$ cat src/rtl/loop_pkg.sv
// Shared definitions for the loop-stream path: buffer states, default depth and
// the opcodes the detection FSM uses to recognise a closing backward branch.
package loop_pkg;

  localparam int LB_DEPTH = 8;

  localparam logic [1:0] S_IDLE    = 2'd0;
  localparam logic [1:0] S_CAPTURE = 2'd1;
  localparam logic [1:0] S_LOADED  = 2'd2;
  localparam logic [1:0] S_REPLAY  = 2'd3;

  localparam logic [6:0] OPC_JAL    = 7'b1101111;
  localparam logic [6:0] OPC_BRANCH = 7'b1100011;

endpackage

$ cat src/rtl/loop_ram.sv
// Simple dual-port entry store: one synchronous write port and one read port
// with a single cycle of registered read latency.
module loop_ram #(
  parameter int DEPTH = 8,
  parameter int WIDTH = 64
) (
  input  logic                     clk,
  input  logic                     we,
  input  logic [$clog2(DEPTH)-1:0] waddr,
  input  logic [WIDTH-1:0]         wdata,
  input  logic [$clog2(DEPTH)-1:0] raddr,
  output logic [WIDTH-1:0]         rdata
);

  logic [WIDTH-1:0] mem [DEPTH];

  // NOTE: storage has no reset; contents are only trusted below loop_len, and
  // leaving it out lets the array map onto RAM cells.
  always_ff @(posedge clk) begin
    if (we) mem[waddr] <= wdata;
    rdata <= mem[raddr];
  end

endmodule

$ cat src/rtl/loop_buffer.sv
// Loop body capture and replay engine between the loop-detection FSM and decode.
// The RAM read register doubles as the output register; the next address is prefetched.
module loop_buffer
  import loop_pkg::*;
#(
  parameter int DEPTH  = LB_DEPTH,
  parameter int DATA_W = 32,
  parameter int PC_W   = 32
) (
  input  logic                       clk,
  input  logic                       reset,
  input  logic                       cap_start,
  input  logic                       cap_valid,
  input  logic [DATA_W-1:0]          cap_instr,
  input  logic [PC_W-1:0]            cap_pc,
  input  logic                       cap_end,
  input  logic                       rep_en,
  input  logic                       flush,
  output logic                       out_valid,
  input  logic                       out_ready,
  output logic [DATA_W-1:0]          out_instr,
  output logic [PC_W-1:0]            out_pc,
  output logic                       out_last,
  output logic [$clog2(DEPTH):0]     loop_len,
  output logic                       overflow,
  output logic                       busy
);

  localparam int PTR_W = $clog2(DEPTH);
  localparam int LEN_W = PTR_W + 1;
  localparam int ENT_W = PC_W + DATA_W;

  logic [1:0]       state;
  logic [PTR_W-1:0] wr_ptr, rd_ptr, rd_nxt, wr_addr, rd_addr;
  logic [ENT_W-1:0] rd_data;
  logic             we, hs, at_end;

  assign hs      = out_valid & out_ready;
  assign at_end  = ({1'b0, rd_ptr} == loop_len - LEN_W'(1));
  assign rd_nxt  = at_end ? '0 : rd_ptr + 1'b1;
  assign wr_addr = cap_start ? '0 : wr_ptr;
  assign we      = (state == S_CAPTURE) && cap_valid && !flush && !reset;

  // Present the following entry on a handshake, otherwise hold the address so a
  // stalled output keeps re-reading the same entry.
  assign rd_addr = (state == S_REPLAY) ? (hs ? rd_nxt : rd_ptr) : '0;

  loop_ram #(.DEPTH(DEPTH), .WIDTH(ENT_W)) u_ram (
    .clk   (clk),
    .we    (we),
    .waddr (wr_addr),
    .wdata ({cap_pc, cap_instr}),
    .raddr (rd_addr),
    .rdata (rd_data)
  );

  assign out_instr = out_valid ? rd_data[DATA_W-1:0] : '0;
  assign out_pc    = out_valid ? rd_data[ENT_W-1:DATA_W] : '0;
  assign out_last  = out_valid & at_end;
  assign busy      = (state == S_CAPTURE) || (state == S_REPLAY);

  // NOTE: all state updates use non-blocking assignments so every register
  // samples the pre-edge values regardless of statement order.
  always_ff @(posedge clk) begin
    if (reset) begin
      state     <= S_IDLE;
      wr_ptr    <= '0;
      rd_ptr    <= '0;
      loop_len  <= '0;
      out_valid <= 1'b0;
      overflow  <= 1'b0;
    end else begin
      overflow <= 1'b0;
      if (flush) begin
        state     <= S_IDLE;
        wr_ptr    <= '0;
        rd_ptr    <= '0;
        loop_len  <= '0;
        out_valid <= 1'b0;
      end else if (cap_start && state != S_REPLAY) begin
        // A restart during replay is ignored: out_valid may only drop on a handshake.
        state    <= S_CAPTURE;
        wr_ptr   <= '0;
        loop_len <= '0;
        if (state == S_CAPTURE && cap_valid) begin
          if (cap_end) begin
            loop_len <= LEN_W'(1);
            state    <= S_LOADED;
          end else begin
            wr_ptr <= PTR_W'(1);
          end
        end
      end else begin
        case (state)
          S_CAPTURE: begin
            if (cap_valid) begin
              if (cap_end) begin
                loop_len <= {1'b0, wr_ptr} + 1'b1;
                state    <= S_LOADED;
              end else if (wr_ptr == PTR_W'(DEPTH - 1)) begin
                overflow <= 1'b1;
                wr_ptr   <= '0;
                state    <= S_IDLE;
              end else begin
                wr_ptr <= wr_ptr + 1'b1;
              end
            end
          end
          S_LOADED: begin
            if (rep_en) begin
              state     <= S_REPLAY;
              rd_ptr    <= '0;
              out_valid <= 1'b1;
            end
          end
          S_REPLAY: begin
            if (hs) begin
              if (rep_en) begin
                rd_ptr <= rd_nxt;
              end else begin
                state     <= S_LOADED;
                rd_ptr    <= '0;
                out_valid <= 1'b0;
              end
            end
          end
          default: state <= S_IDLE;
        endcase
      end
    end
  end

endmodule
$ cat config.mk
export PLATFORM = ihp-sg13g2
export DESIGN_NAME = loop_buffer
export DESIGN_NICKNAME = d
export VERILOG_FILES = /design/src/rtl/loop_pkg.sv /design/src/rtl/loop_ram.sv /design/src/rtl/loop_buffer.sv
export SDC_FILE = /design/constraint.sdc
export NUM_CORES = 1
export LEC_CHECK = 0
export ABC_CLOCK_PERIOD_IN_PS = 1660
export BUFFER_PORTS_ARGS = -buffer_cell sg13g2_buf_2
export CORE_MARGIN = 35
export CORE_UTILIZATION = 35
export DETAILED_ROUTE_END_ITERATION = 8
export REMOVE_ABC_BUFFERS = 1
export SLEW_MARGIN = 20
export SYNTH_ARGS = -nofsm -noshare
export SYNTH_HDL_FRONTEND = slang
export SYNTH_SLANG_ARGS = --single-unit
$ cat constraint.sdc
create_clock -name clk -period 1.66 [get_ports clk]
set_clock_uncertainty 0.1 [all_clocks]
set_input_delay 0.083 -clock clk [delete_from_list [all_inputs] [get_ports clk]]
set_output_delay 0.083 -clock clk [all_outputs]
set_load 0.05 [all_outputs]
=== After elaboration in Yosys (flattened, before gate mapping) ===
Memory sizes are Yosys's and may differ from the RTL's. A register that Yosys moved wholly into a read port is not among the register bits.
Index checks and enable logic that the tools add are counted.

* $add $sub $neg: 4
* Eq/ne operators: 15
* Muxes and demuxes: 40
* Bitwise gates (word level): 5
* Reductions and logical operators: 18

{| class="wikitable"
|+ Operators by type and width
! operator !! count
|-
| $mux W32 || 2
|-
| $mux W3 || 12
|-
| $mux W2 || 9
|-
| $mux W4 || 4
|-
| $mux W1 || 10
|-
| $reduce_and A5 Y1 || 2
|-
| $ne A3 B2 Y1 const B || 3
|-
| $ne A2 B2 Y1 const B || 4
|-
| $reduce_bool A2 Y1 || 4
|-
| $add A3 B1 Y3 const B || 2
|-
| $pmux W2 S3 || 1
|-
| $pmux W3 S2 || 1
|-
| $reduce_and A3 Y1 || 2
|-
| $reduce_or A6 Y1 || 1
|-
| $add A3 B1 Y4 const B || 1
|-
| $eq A2 B2 Y1 const B || 2
|-
| $eq A3 B4 Y1 || 1
|-
| $logic_and A1 B1 Y1 || 4
|-
| $ne A4 B2 Y1 const B || 1
|-
| $reduce_and A4 Y1 || 1
|-
| $sub A4 B1 Y4 const B || 1
|-
| $eq A3 B3 Y1 const B || 1
|-
| $ne A3 B3 Y1 const B || 1
|-
| $not A1 Y1 || 3
|-
| other kinds (7) || 9
|}

* Register bits: 14
* Bits in writable memories: 512
* Input bits: 72
* Word-level logic and storage cells: 89
* Memories: 1

{| class="wikitable"
|+ Memory list
! memory !! words !! bits a word !! rd ports !! clocked after memory_dff !! wr ports !! line !! RTL
|-
| u_ram.mem || 8 || 64 || 1 || 1 || 1 || loop_ram.sv:15 || <nowiki>logic [WIDTH-1:0] mem [DEPTH];</nowiki>
|}

=== Logic depth before layout (Yosys ltp) ===
Gate-level depths: netlist of run 1.

* Depth in word-level cells: 6
* Depth in mapped cells: 13
* Gate-level depth less buffers: 7

=== By module ===
Synthesis of run 1 repeated with hierarchy kept, for this count alone.

* Cells, all modules: 1646
* Area total of the unflattened synthesis: 49055.8 µm²

{| class="wikitable"
|+ By module, submodules not included
! module !! instances !! cells each !! area an instance (µm²) !! seq. area each (µm²)
|-
| loop_ram || 1 || 1452 || 46733.5 || 28217.5
|-
| loop_buffer || 1 || 194 || 2322.3 || 685.8
|}

=== Worst setup path after synthesis of run 1 ===
OpenSTA, ideal clock, no wires.

* Path kind: flip-flop to flip-flop
* Start point: register loop_len[3]
* End point: register u_ram.rdata[27], read port of u_ram.mem
* Arrival: 1587 ps
* Data required time: 1441 ps
* Setup slack: -146 ps
* Cell stages (with the launch flop): 13
* Path buffers: 5
* Clock period less this slack: 1806 ps
* Cells stage by stage: dfrbpq_1 -> buf_4 -> nor2_1 -> or4_1 -> a221oi_1 -> buf_4 -> nand3b_1 -> a21oi_2 -> buf_8 -> buf_16 -> buf_8 -> or3_1 -> a21o_1

* Longest elaborated chain between the ends: 5

{| class="wikitable"
|+ RTL lines
! item !! line !! RTL
|-
| start: declaration || loop_buffer.sv:24 || <nowiki>output logic [$clog2(DEPTH):0] loop_len,</nowiki>
|-
| start signal: assignment || loop_buffer.sv:98 || <nowiki>loop_len <= {1'b0, wr_ptr} + 1'b1;</nowiki>
|-
| $sub A4 B1 Y4 || loop_buffer.sv:39 || <nowiki>assign at_end = ({1'b0, rd_ptr} == loop_len - LEN_W'(1));</nowiki>
|-
| $eq A3 B4 Y1 || loop_buffer.sv:39 ||
|-
| $mux W3 || loop_buffer.sv:40 || <nowiki>assign rd_nxt = at_end ? '0 : rd_ptr + 1'b1;</nowiki>
|-
| $mux W3 (2 in a row) || loop_buffer.sv:46 || <nowiki>assign rd_addr = (state == S_REPLAY) ? (hs ? rd_nxt : rd_ptr) : '0;</nowiki>
|-
| end: declaration || loop_ram.sv:12 || <nowiki>output logic [WIDTH-1:0] rdata</nowiki>
|}

No other way between the ends.
A chain may end at the register's enable or synchronous reset.

=== Final worst setup path of run 1 ===
* Start point: register loop_len[0]
* End point: register u_ram.rdata[59], read port of u_ram.mem

The elaborated chain is that of the path after synthesis.

==> results.toml, run 1 <==
[yosys]
synth_seq_area_share_pct = 40.6
synth_top_area_share_pct = 40.6
synthTopCellsByArea = "dfrbpq_1 41%, mux2_1 13%, nand2_1 5.4%"
synthCells = 4337
synth_seq_cells = 590
synthDistinctLibCells = 38
synth_top_cell_by_area = "dfrbpq_1"
synth_ff_type = "dfrbpq_1"
ys.warnings.count = 1
synth_most_common_cell = "dfrbpq_1"
synthTopCellsByCount = "590 x dfrbpq_1, 529 x nand2_1, 513 x mux2_1"
syn_area_per_cell_um2 = 16.4
synth.cell_area_um2 = 71200

[sta]
fmax_ghz = 0.560
final_hold_viol_count = 0
slew-limit-headroom_pct = 90.5
worstMarginPinSlew_ps = 237
drv_fanout = 1
rsz0062_at_grt = "true"
period_share_pct = 108
fin_crit_ps = 1790
holdWs_ps = 122
setup_slack_ps = -125
slew_viol_final = 0
setup_viol = 64

[detailed_routing]
metal3_wirelength_um = 82800
dr.pass1.iters = 5
num_vias = 36847
wirelength_metal2_um = 88200
highest-signal-layer = "Metal5"
wl_per_cell_um = 31.5
drc = 0
viasPerCell = 6.45
wl_metal4_um = 9060
wl_um = 180000
ant_nets = 0
drtIter0Drc = 2643

[clocking]
numCtsBuffers = 91
clockBufferDepth = 3
cts_sinks = 590
cts_root_buffer = "buf_16"
cts_tree = "done"
htree_levels = 4
path_clk_slew_ps = 20
clock_latency_ps = 350

[placement]
gp_congestion = 0.491
portBuffers = 143
hpwl_um = 137000

[critical_path]
criticalPathCategory = "reg2reg"
cp-startpoint = "loop_len[0]"
worst_ep_arrival_time_ps = 1910
crit_fanout = 8
r2r_start = "loop_len[0]"
end_kind = "register"
cp_data_required_time_ps = 1790
worstSetupStartpointType = "register"

[grt]
grt_usage_pct = 8.28
antenna_found_initial = 1
grt_pass1_wl_um = 270000
grt_max_degree = 17
grt-ovfl-total = 0
grt_pass1_vias = 36461

[finish]
nFillCells = 11809
fin_nets = 5779
utilization_pct = 44.8
syn_to_final_growth_pct = 26.4
diodes = 0
drive_gt1_share_pct = 15.2

[die]
start_util_pct = 35.4
io_pins = 144
die_h_um = 521
rows = 118
dieArea_um2 = 272000
nWellTaps = 0
core_um2 = 201000
chipWidth_um = 521

[hold_path]
hold_path_class = "in2reg"
worstHoldStart = "reset"

[power]
ir_worst_vdd_mv = 11.6
power-per-cell-area_nw_per_um2 = 396
p_leak_nw = 7590

[status]
violations = "max-fanout violations, negative setup slack"
outcome = "finished, violations left"

[run]
maxCapViolCount = 0
-- critical path, stage by stage (launching register included) --
cell	delay (ps)
dfrbpq_2	200
nor2_2	90
mux2_2	200
a221oi_1	160
nand3b_1	140
buf_1	90
a21oi_2	80
buf_8	120
buf_16	100
buf_8	70
buf_8	70
or3_1	120
a21o_1	120
-- metrics by stage --
stage               total power, mW  setup TNS (ps)  instance area [um2]  std cells  worst slack [ps]
global route                   36.6          -10380                90000       5712              -219
floorplan                      22.0        -1277810                68700       4381            -10700
detailed placement             22.6          -45680                81800       5504             -1000
global placement               22.6           -9390                81700       5499              -213
finish                         35.7           -5090                90000       5712              -125
CTS                            35.8           -3330                89000       5695             -89.4
-- kinds of logic (layout without fill, tap and decap cells) --
family                 after synthesis  after routing  share of synthesized area, %
AO/OA/AOI/OAI                     1050           1050                          16.3
XOR/XNOR                             7              7                         0.143
buffers and inverters              550           1336                          9.62
flip-flops                         590            590                          40.6
multiplexers                       515            515                          13.1
other                                1            590                        0.0102
AND/OR/NAND/NOR                   1624           1624                          20.2
-- cells in the final DEF (no fill, tap or decap), types with 4 or more instances in the layout --
cell / count
o21ai_1: 265
nand4_1: 193
tiehi: 590
a22oi_1: 129
dfrbpq_1: 581
nor2b_2: 26
and2_2: 4
nor2_1: 143
nand2_1: 522
xor2_1: 5
buf_16: 156
nand3_1: 200
nand2_2: 7
buf_2: 324
a221oi_1: 254
and3_1: 66
buf_8: 225
and2_1: 255
a21o_1: 128
buf_1: 466
nor2_2: 10
dfrbpq_2: 9
nor3_1: 8
a21oi_2: 8
buf_4: 90
nor2b_1: 105
or3_1: 64
mux2_1: 513
a21oi_1: 264
dlygate4sd3_1: 69
nand2b_1: 11
-- layer usage --
layer	vias up	track usage, %
Metal4	22	0.224
Metal5	-	0
Metal2	16934	19.4
Metal1	18315	-
Metal3	1576	14.0
-- state kept, by name, indices dropped and copies added (netlist names) --
register and cells:
u_ram.mem 512, u_ram.rdata 64, loop_len 4, rd_ptr 3, wr_ptr 3, state 2
out_valid 1, overflow 1
-- area by class of cell --
| class | count | area (um2) | area share [%] |
|---|---|---|---|
| Inverter | 5 | 34.5 | 0.0383 |
| Timing Repair Buffer | 1233 | 16700 | 18.6 |
| Clock inverter | 1 | 7.26 | 0.00806 |
| Multi-Input combinational cell | 3196 | 35700 | 39.6 |
| Sequential cell | 590 | 28900 | 32.1 |
| Clock buffer | 97 | 4400 | 4.89 |
| Tie cell | 590 | 4280 | 4.76 |
-- path summary, 6_finish.rpt --
kind / end / slack, ps / cells after the start
worst max-delay path: u_ram.rdata[59] / -130 / 12
worst min-delay path: loop_len[3] / 120 / 4
worst max register to register: u_ram.rdata[59] / -130 / 12
worst min register to register: u_ram.mem[1][7] / 220 / 1
-- report_power, final --
part           switching [mW]  internal, mW
Sequential              0.466          20.4
Clock                    4.59          8.49
Combinational           0.804         0.961
Total                    5.86          29.8
-- repair_timing --
| action | 4_1_cts | 5_1_grt |
|---|---|---|
| setup buffers | 26 | 22 |
| endpoints found under the hold margin | 524 | 0 |
| hold buffers | 69 | 0 |
| pin swaps | 86 | 87 |
| setup endpoints to repair | 126 | 299 |
| resized for setup | 209 | 128 |
(Power assumes the default switching activity.)
==> run 2: changes to the inputs <==
Settings changed: ABC_CLOCK_PERIOD_IN_PS 1660 to 1900, CORE_ASPECT_RATIO set to 0.9, REMOVE_ABC_BUFFERS 1 to not set.
Clock period 1.66 ns to 1.9 ns, I/O delays scaled along.
==> results.toml, run 2 (synthesized netlist as in run 1, its figures left out) <==
[status]
outcome = "finished, violations left"
violations = "max-fanout violations, negative setup slack"

[clocking]
cts_tree = "done"
cts_sinks = 590
cts_root_buffer = "buf_16"
clockBufferDepth = 3
htree_levels = 4
path_clk_slew_ps = 30
numCtsBuffers = 92
clock_latency_ps = 350

[critical_path]
reg2reg_slack_ps = -60
cp_data_required_time_ps = 2010
setup.worst_path.end = "u_ram.rdata[23]"
crit_top_cell = "buf_16"
crit_cells = 12
cp-startpoint = "loop_len[3]"
r2r_end = "u_ram.rdata[23]"
worstSetupStartpointType = "register"
crit_family = "buffers and inverters"
worstRegToRegCells = 12
worstPathCellList = "buf_1 -> nand2_1 -> mux2_2 -> a221oi_1 -> nand3b_1 -> buf_2 -> a21oi_2 -> buf_8 -> buf_16 -> buf_16 -> or3_1 -> a21o_1"
path_buf_inv = 5
r2r_start = "loop_len[3]"
crit_slowest_cell = "a221oi_1"
end_kind = "register"
criticalPathCategory = "reg2reg"
crit_fanout = 8
max_stage_delay_ps = 250
worst_ep_arrival_time_ps = 2070

[sta]
drv_fanout = 1
period_share_pct = 103
worstMarginPinSlew_ps = 477
fin_crit_ps = 1960
final_hold_viol_count = 0
holdWs_ps = 138
setup_viol = 48
slew_viol_final = 0
rsz0062_at_grt = "true"
setup_slack_ps = -59.9
slew-limit-headroom_pct = 81.0
fmax_ghz = 0.510

[placement]
portBuffers = 143
placed_area_um2 = 79300
gp_congestion = 0.492
hpwl_um = 134000

[detailed_routing]
ant_nets = 0
drc = 0
wl_metal4_um = 8390
drtIter0Drc = 2282
dr.pass1.iters = 5
wl_per_cell_um = 31.5
wirelength_metal2_um = 82300
viasPerCell = 6.47
num_vias = 36217
wl_um = 176000
metal3_wirelength_um = 85500

[power]
power-per-cell-area_nw_per_um2 = 364
power_mw = 31.2
ir_worst_vdd_mv = 19.8
p_leak_nw = 7750

[finish]
nFillCells = 12105
regArea_um2 = 28900
top_register = "u_ram.mem"
layout_commonest_cell = "tiehi"
diodes = 0
design_area_um2 = 85900
multiInputGateArea_um2 = 35500
reg_top3 = "u_ram.mem: 512 flops, u_ram.rdata: 64 flops, loop_len: 4 flops"
largest_register_ff_count = 512
drive_gt1_share_pct = 12.6
syn_to_final_growth_pct = 20.6
fin_nets = 5662
final_cell_mix = "590 x tiehi, 583 x dfrbpq_1, 526 x nand2_1, 513 x mux2_1, 478 x buf_1"

[grt]
grt_pass1_wl_um = 263000
grt_max_degree = 17
grt_usage_pct = 8.10
antenna_found_initial = 1
grt-ovfl-total = 0
grt_pass1_vias = 35935

[die]
start_util_pct = 35.4
die_h_um = 498
core_um2 = 201000
chipWidth_um = 546
dieArea_um2 = 272000
rows = 112
nWellTaps = 0
io_pins = 144

[hold_path]
hold_path_class = "in2reg"

[run]
maxCapViolCount = 0
==> run 2: repair_timing <==
action,in CTS,in global routing
setup endpoints to repair,106,170
hold buffers,69,0
pin swaps,7,40
setup buffers,2,19
hold endpoints to repair,520,0
cloned,0,0
resized for setup,35,108
==> run 2: area by class of cell <==
type	instances	area share, %
Sequential cell	590	33.7
Timing Repair Buffer	1115	14.7
Tie cell	590	4.99
Inverter	5	0.0401
Multi-Input combinational cell	3196	41.4
Clock buffer	99	5.20
Clock inverter	1	0.00634
==> run 2: power breakdown <==
| part | internal [mW] | switching (mW) |
|---|---|---|
| Sequential | 17.8 | 0.393 |
| Clock | 7.53 | 3.97 |
| Combinational | 0.820 | 0.715 |
==> run 2: worst min path at each step <==
| stage | start | to | slack, ps | depth (start not counted) |
|---|---|---|---|---|
| 6_report | reset | wr_ptr[1] | 140 | 4 |
| 5_1_grt | reset | wr_ptr[2] | 150 | 4 |
| 4_1_cts | out_ready | state[1] | 90 | 6 |
| 3_5_place_dp | u_ram.mem[1][60] | u_ram.mem[1][60] | 210 | 1 |
| 3_3_place_gp | u_ram.mem[7][37] | u_ram.mem[7][37] | 210 | 1 |
| 2_1_floorplan | cap_end | overflow | 180 | 2 |
==> run 2: through the flow <==
step | TNS, ps | util (%) | cells | setup WS [ps]
global placement | -4910 | 39.4 | 5400 | -145
CTS | -7.57 | 42.3 | 5577 | -7.33
finish | -974 | 42.7 | 5596 | -59.9
global route | -3440 | 42.7 | 5596 | -121
floorplan | 0 | - | 4926 | 93.8
detailed placement | -20530 | 39.4 | 5406 | -593
==> run 2: layer usage <==
layer	global-route usage [%]	vias to the layer above	share of wire, %
Metal1	-	18073	-
Metal2	18.0	16693	47
Metal3	14.5	1427	48
Metal4	0.137	24	4.8
Metal5	0.0136	-	0.11
==> run 2: worst min-delay path, cell delays in order <==
cell and delay, ps:
buf_2 50, or2_1 160, nand2b_1 180, nor2_1 60
==> run 3: changes to the inputs <==
Settings changed: CORE_ASPECT_RATIO 0.9 to 1.1.
==> results.toml, run 3 (synthesized netlist as in run 1, its figures left out) <==
[sta]
fmax_ghz = 0.536
slew_viol_final = 0
tns_ps = 0
setup_viol = 0
fin_crit_ps = 1870
setup_slack_ps = 33.0
worstMarginPinSlew_ps = 298
slew-limit-headroom_pct = 88.1
drv_fanout = 1
final_hold_viol_count = 0
period_share_pct = 98.3

[power]
power-per-cell-area_nw_per_um2 = 367
p_clk_share_pct = 36.6
p_leak_nw = 7800
intPower_mw = 26.0
p_sw_mw = 5.02
switching_share_pct = 16.2
seqPwrFrac_pct = 58.6
ir_worst_vdd_mv = 25.4
power_mw = 31.1
p_comb_share_pct = 4.8

[die]
nWellTaps = 0
chipWidth_um = 500
rows = 124
io_pins = 144
start_util_pct = 35.3
die_h_um = 543
dieArea_um2 = 272000
core_um2 = 202000

[placement]
gp_congestion = 0.480
preCtsSetupSlack_ps = -231
place_inst = 5364
portBuffers = 143
hpwl_um = 134000

[clocking]
cts_sinks = 590
htree_levels = 4
clock_latency_ps = 340
cts_tree = "done"
numCtsBuffers = 91
cts_root_buffer = "buf_16"
path_clk_slew_ps = 30
clockBufferDepth = 3

[critical_path]
worst_ep_arrival_time_ps = 1990
end_kind = "register"
criticalPathCategory = "reg2reg"
worstSetupStartpointType = "register"
crit_fanout = 8
cp_data_required_time_ps = 2020

[finish]
top_register = "u_ram.mem"
instances_no_fill = 5550
nFillCells = 12273
final_cell_mix = "590 x tiehi, 582 x dfrbpq_1, 524 x nand2_1, 513 x mux2_1, 463 x buf_1"
diodes = 0
reg_top3 = "u_ram.mem: 512 flops, u_ram.rdata: 64 flops, loop_len: 4 flops"
syn_to_final_growth_pct = 18.8
largest_register_ff_count = 512
layout_commonest_cell = "tiehi"
utilization_pct = 42.0
fin_nets = 5617
drive_gt1_share_pct = 12.1

[detailed_routing]
dr.pass1.iters = 5
metal3_wirelength_um = 76200
wl_per_cell_um = 31.2
wirelength_metal2_um = 89200
viasPerCell = 6.46
num_vias = 35830
wl_um = 173000
drtIter0Drc = 2293
highest-signal-layer = "Metal5"
ant_nets = 0
wl_metal4_um = 7760
drc = 0

[run]
maxCapViolCount = 0

[status]
outcome = "finished, violations left"
violations = "max-fanout violations"

[grt]
grt-ovfl-total = 0
grt_max_degree = 17
grt_usage_pct = 7.98
antenna_found_initial = 3
grt_pass1_wl_um = 260000
grt_pass1_vias = 35373

[hold_path]
hold_path_class = "in2reg"
## run 3: changes by cell type in the layout (fill, tap and decap cells not counted), moves of 7 or more
cell    change
buf_8      -42
buf_1      -15
buf_4      +12
buf_16      -8
buf_2       +7
## run 3: area by class of cell
type	instances	area, um2	area share [%]
timing repair buffer	1071	11500	13.6
tie	590	4280	5.06
clock buffer	97	4400	5.20
inverter	5	34.5	0.0407
sequential	590	28900	34.2
clock inverter	1	7.26	0.00857
multi-input combinational	3196	35500	42.0
## run 3: critical path, stage by stage, from the launching register on
cell and delay, ps:
dfrbpq_2 220, nor2_2 90, mux2_2 200, a221oi_1 190
nand3b_1 160, a21o_1 180, buf_4 160, buf_2 150
a221oi_1 130, a21o_1 150
## run 3: final timing paths
| kind | start | endpoint | slack (ps) | cells past startpoint |
|---|---|---|---|---|
| hold reg to reg | u_ram.mem[1][40] | u_ram.mem[1][40] | 210 | 1 |
| setup reg to reg | loop_len[1] | u_ram.rdata[35] | 30 | 9 |
| setup / recovery | loop_len[1] | u_ram.rdata[35] | 30 | 9 |
| hold / removal | reset | loop_len[3] | 100 | 4 |
## run 3: per-stage QoR
step                      cell area [um2]  hold WS [ps]
after floorplan                     75500           181
after global routing                84700          61.2
after global placement              78400           188
after CTS                           84200          40.3
after detailed placement            78500           188
final                               84700          97.5
## run 3: routing by layer
| metal | global-route usage [%] | vias up |
|---|---|---|
| Metal5 | 0 | - |
| Metal4 | 0.110 | 12 |
| Metal3 | 12.8 | 1323 |
| Metal2 | 19.7 | 16519 |
| Metal1 | - | 17976 |
## run 3: power by group through the flow
stage	clock [mW]	sequential (mW)	combinational (mW)
after detailed placement	0	18.4	1.36
final	11.4	18.2	1.49
after floorplan	0	18.1	1.14
after CTS	11.4	18.2	1.47
after global routing	11.9	18.3	1.67
after global placement	0	18.3	1.34
## run 3: repair_timing
item | in CTS | in global routing
pin swaps | 4 | 19
hold endpoints to repair | 520 | 0
endpoints found under the setup margin | 61 | 90
setup buffers | 10 | 10
hold buffers | 69 | 0
gates resized for setup | 30 | 103
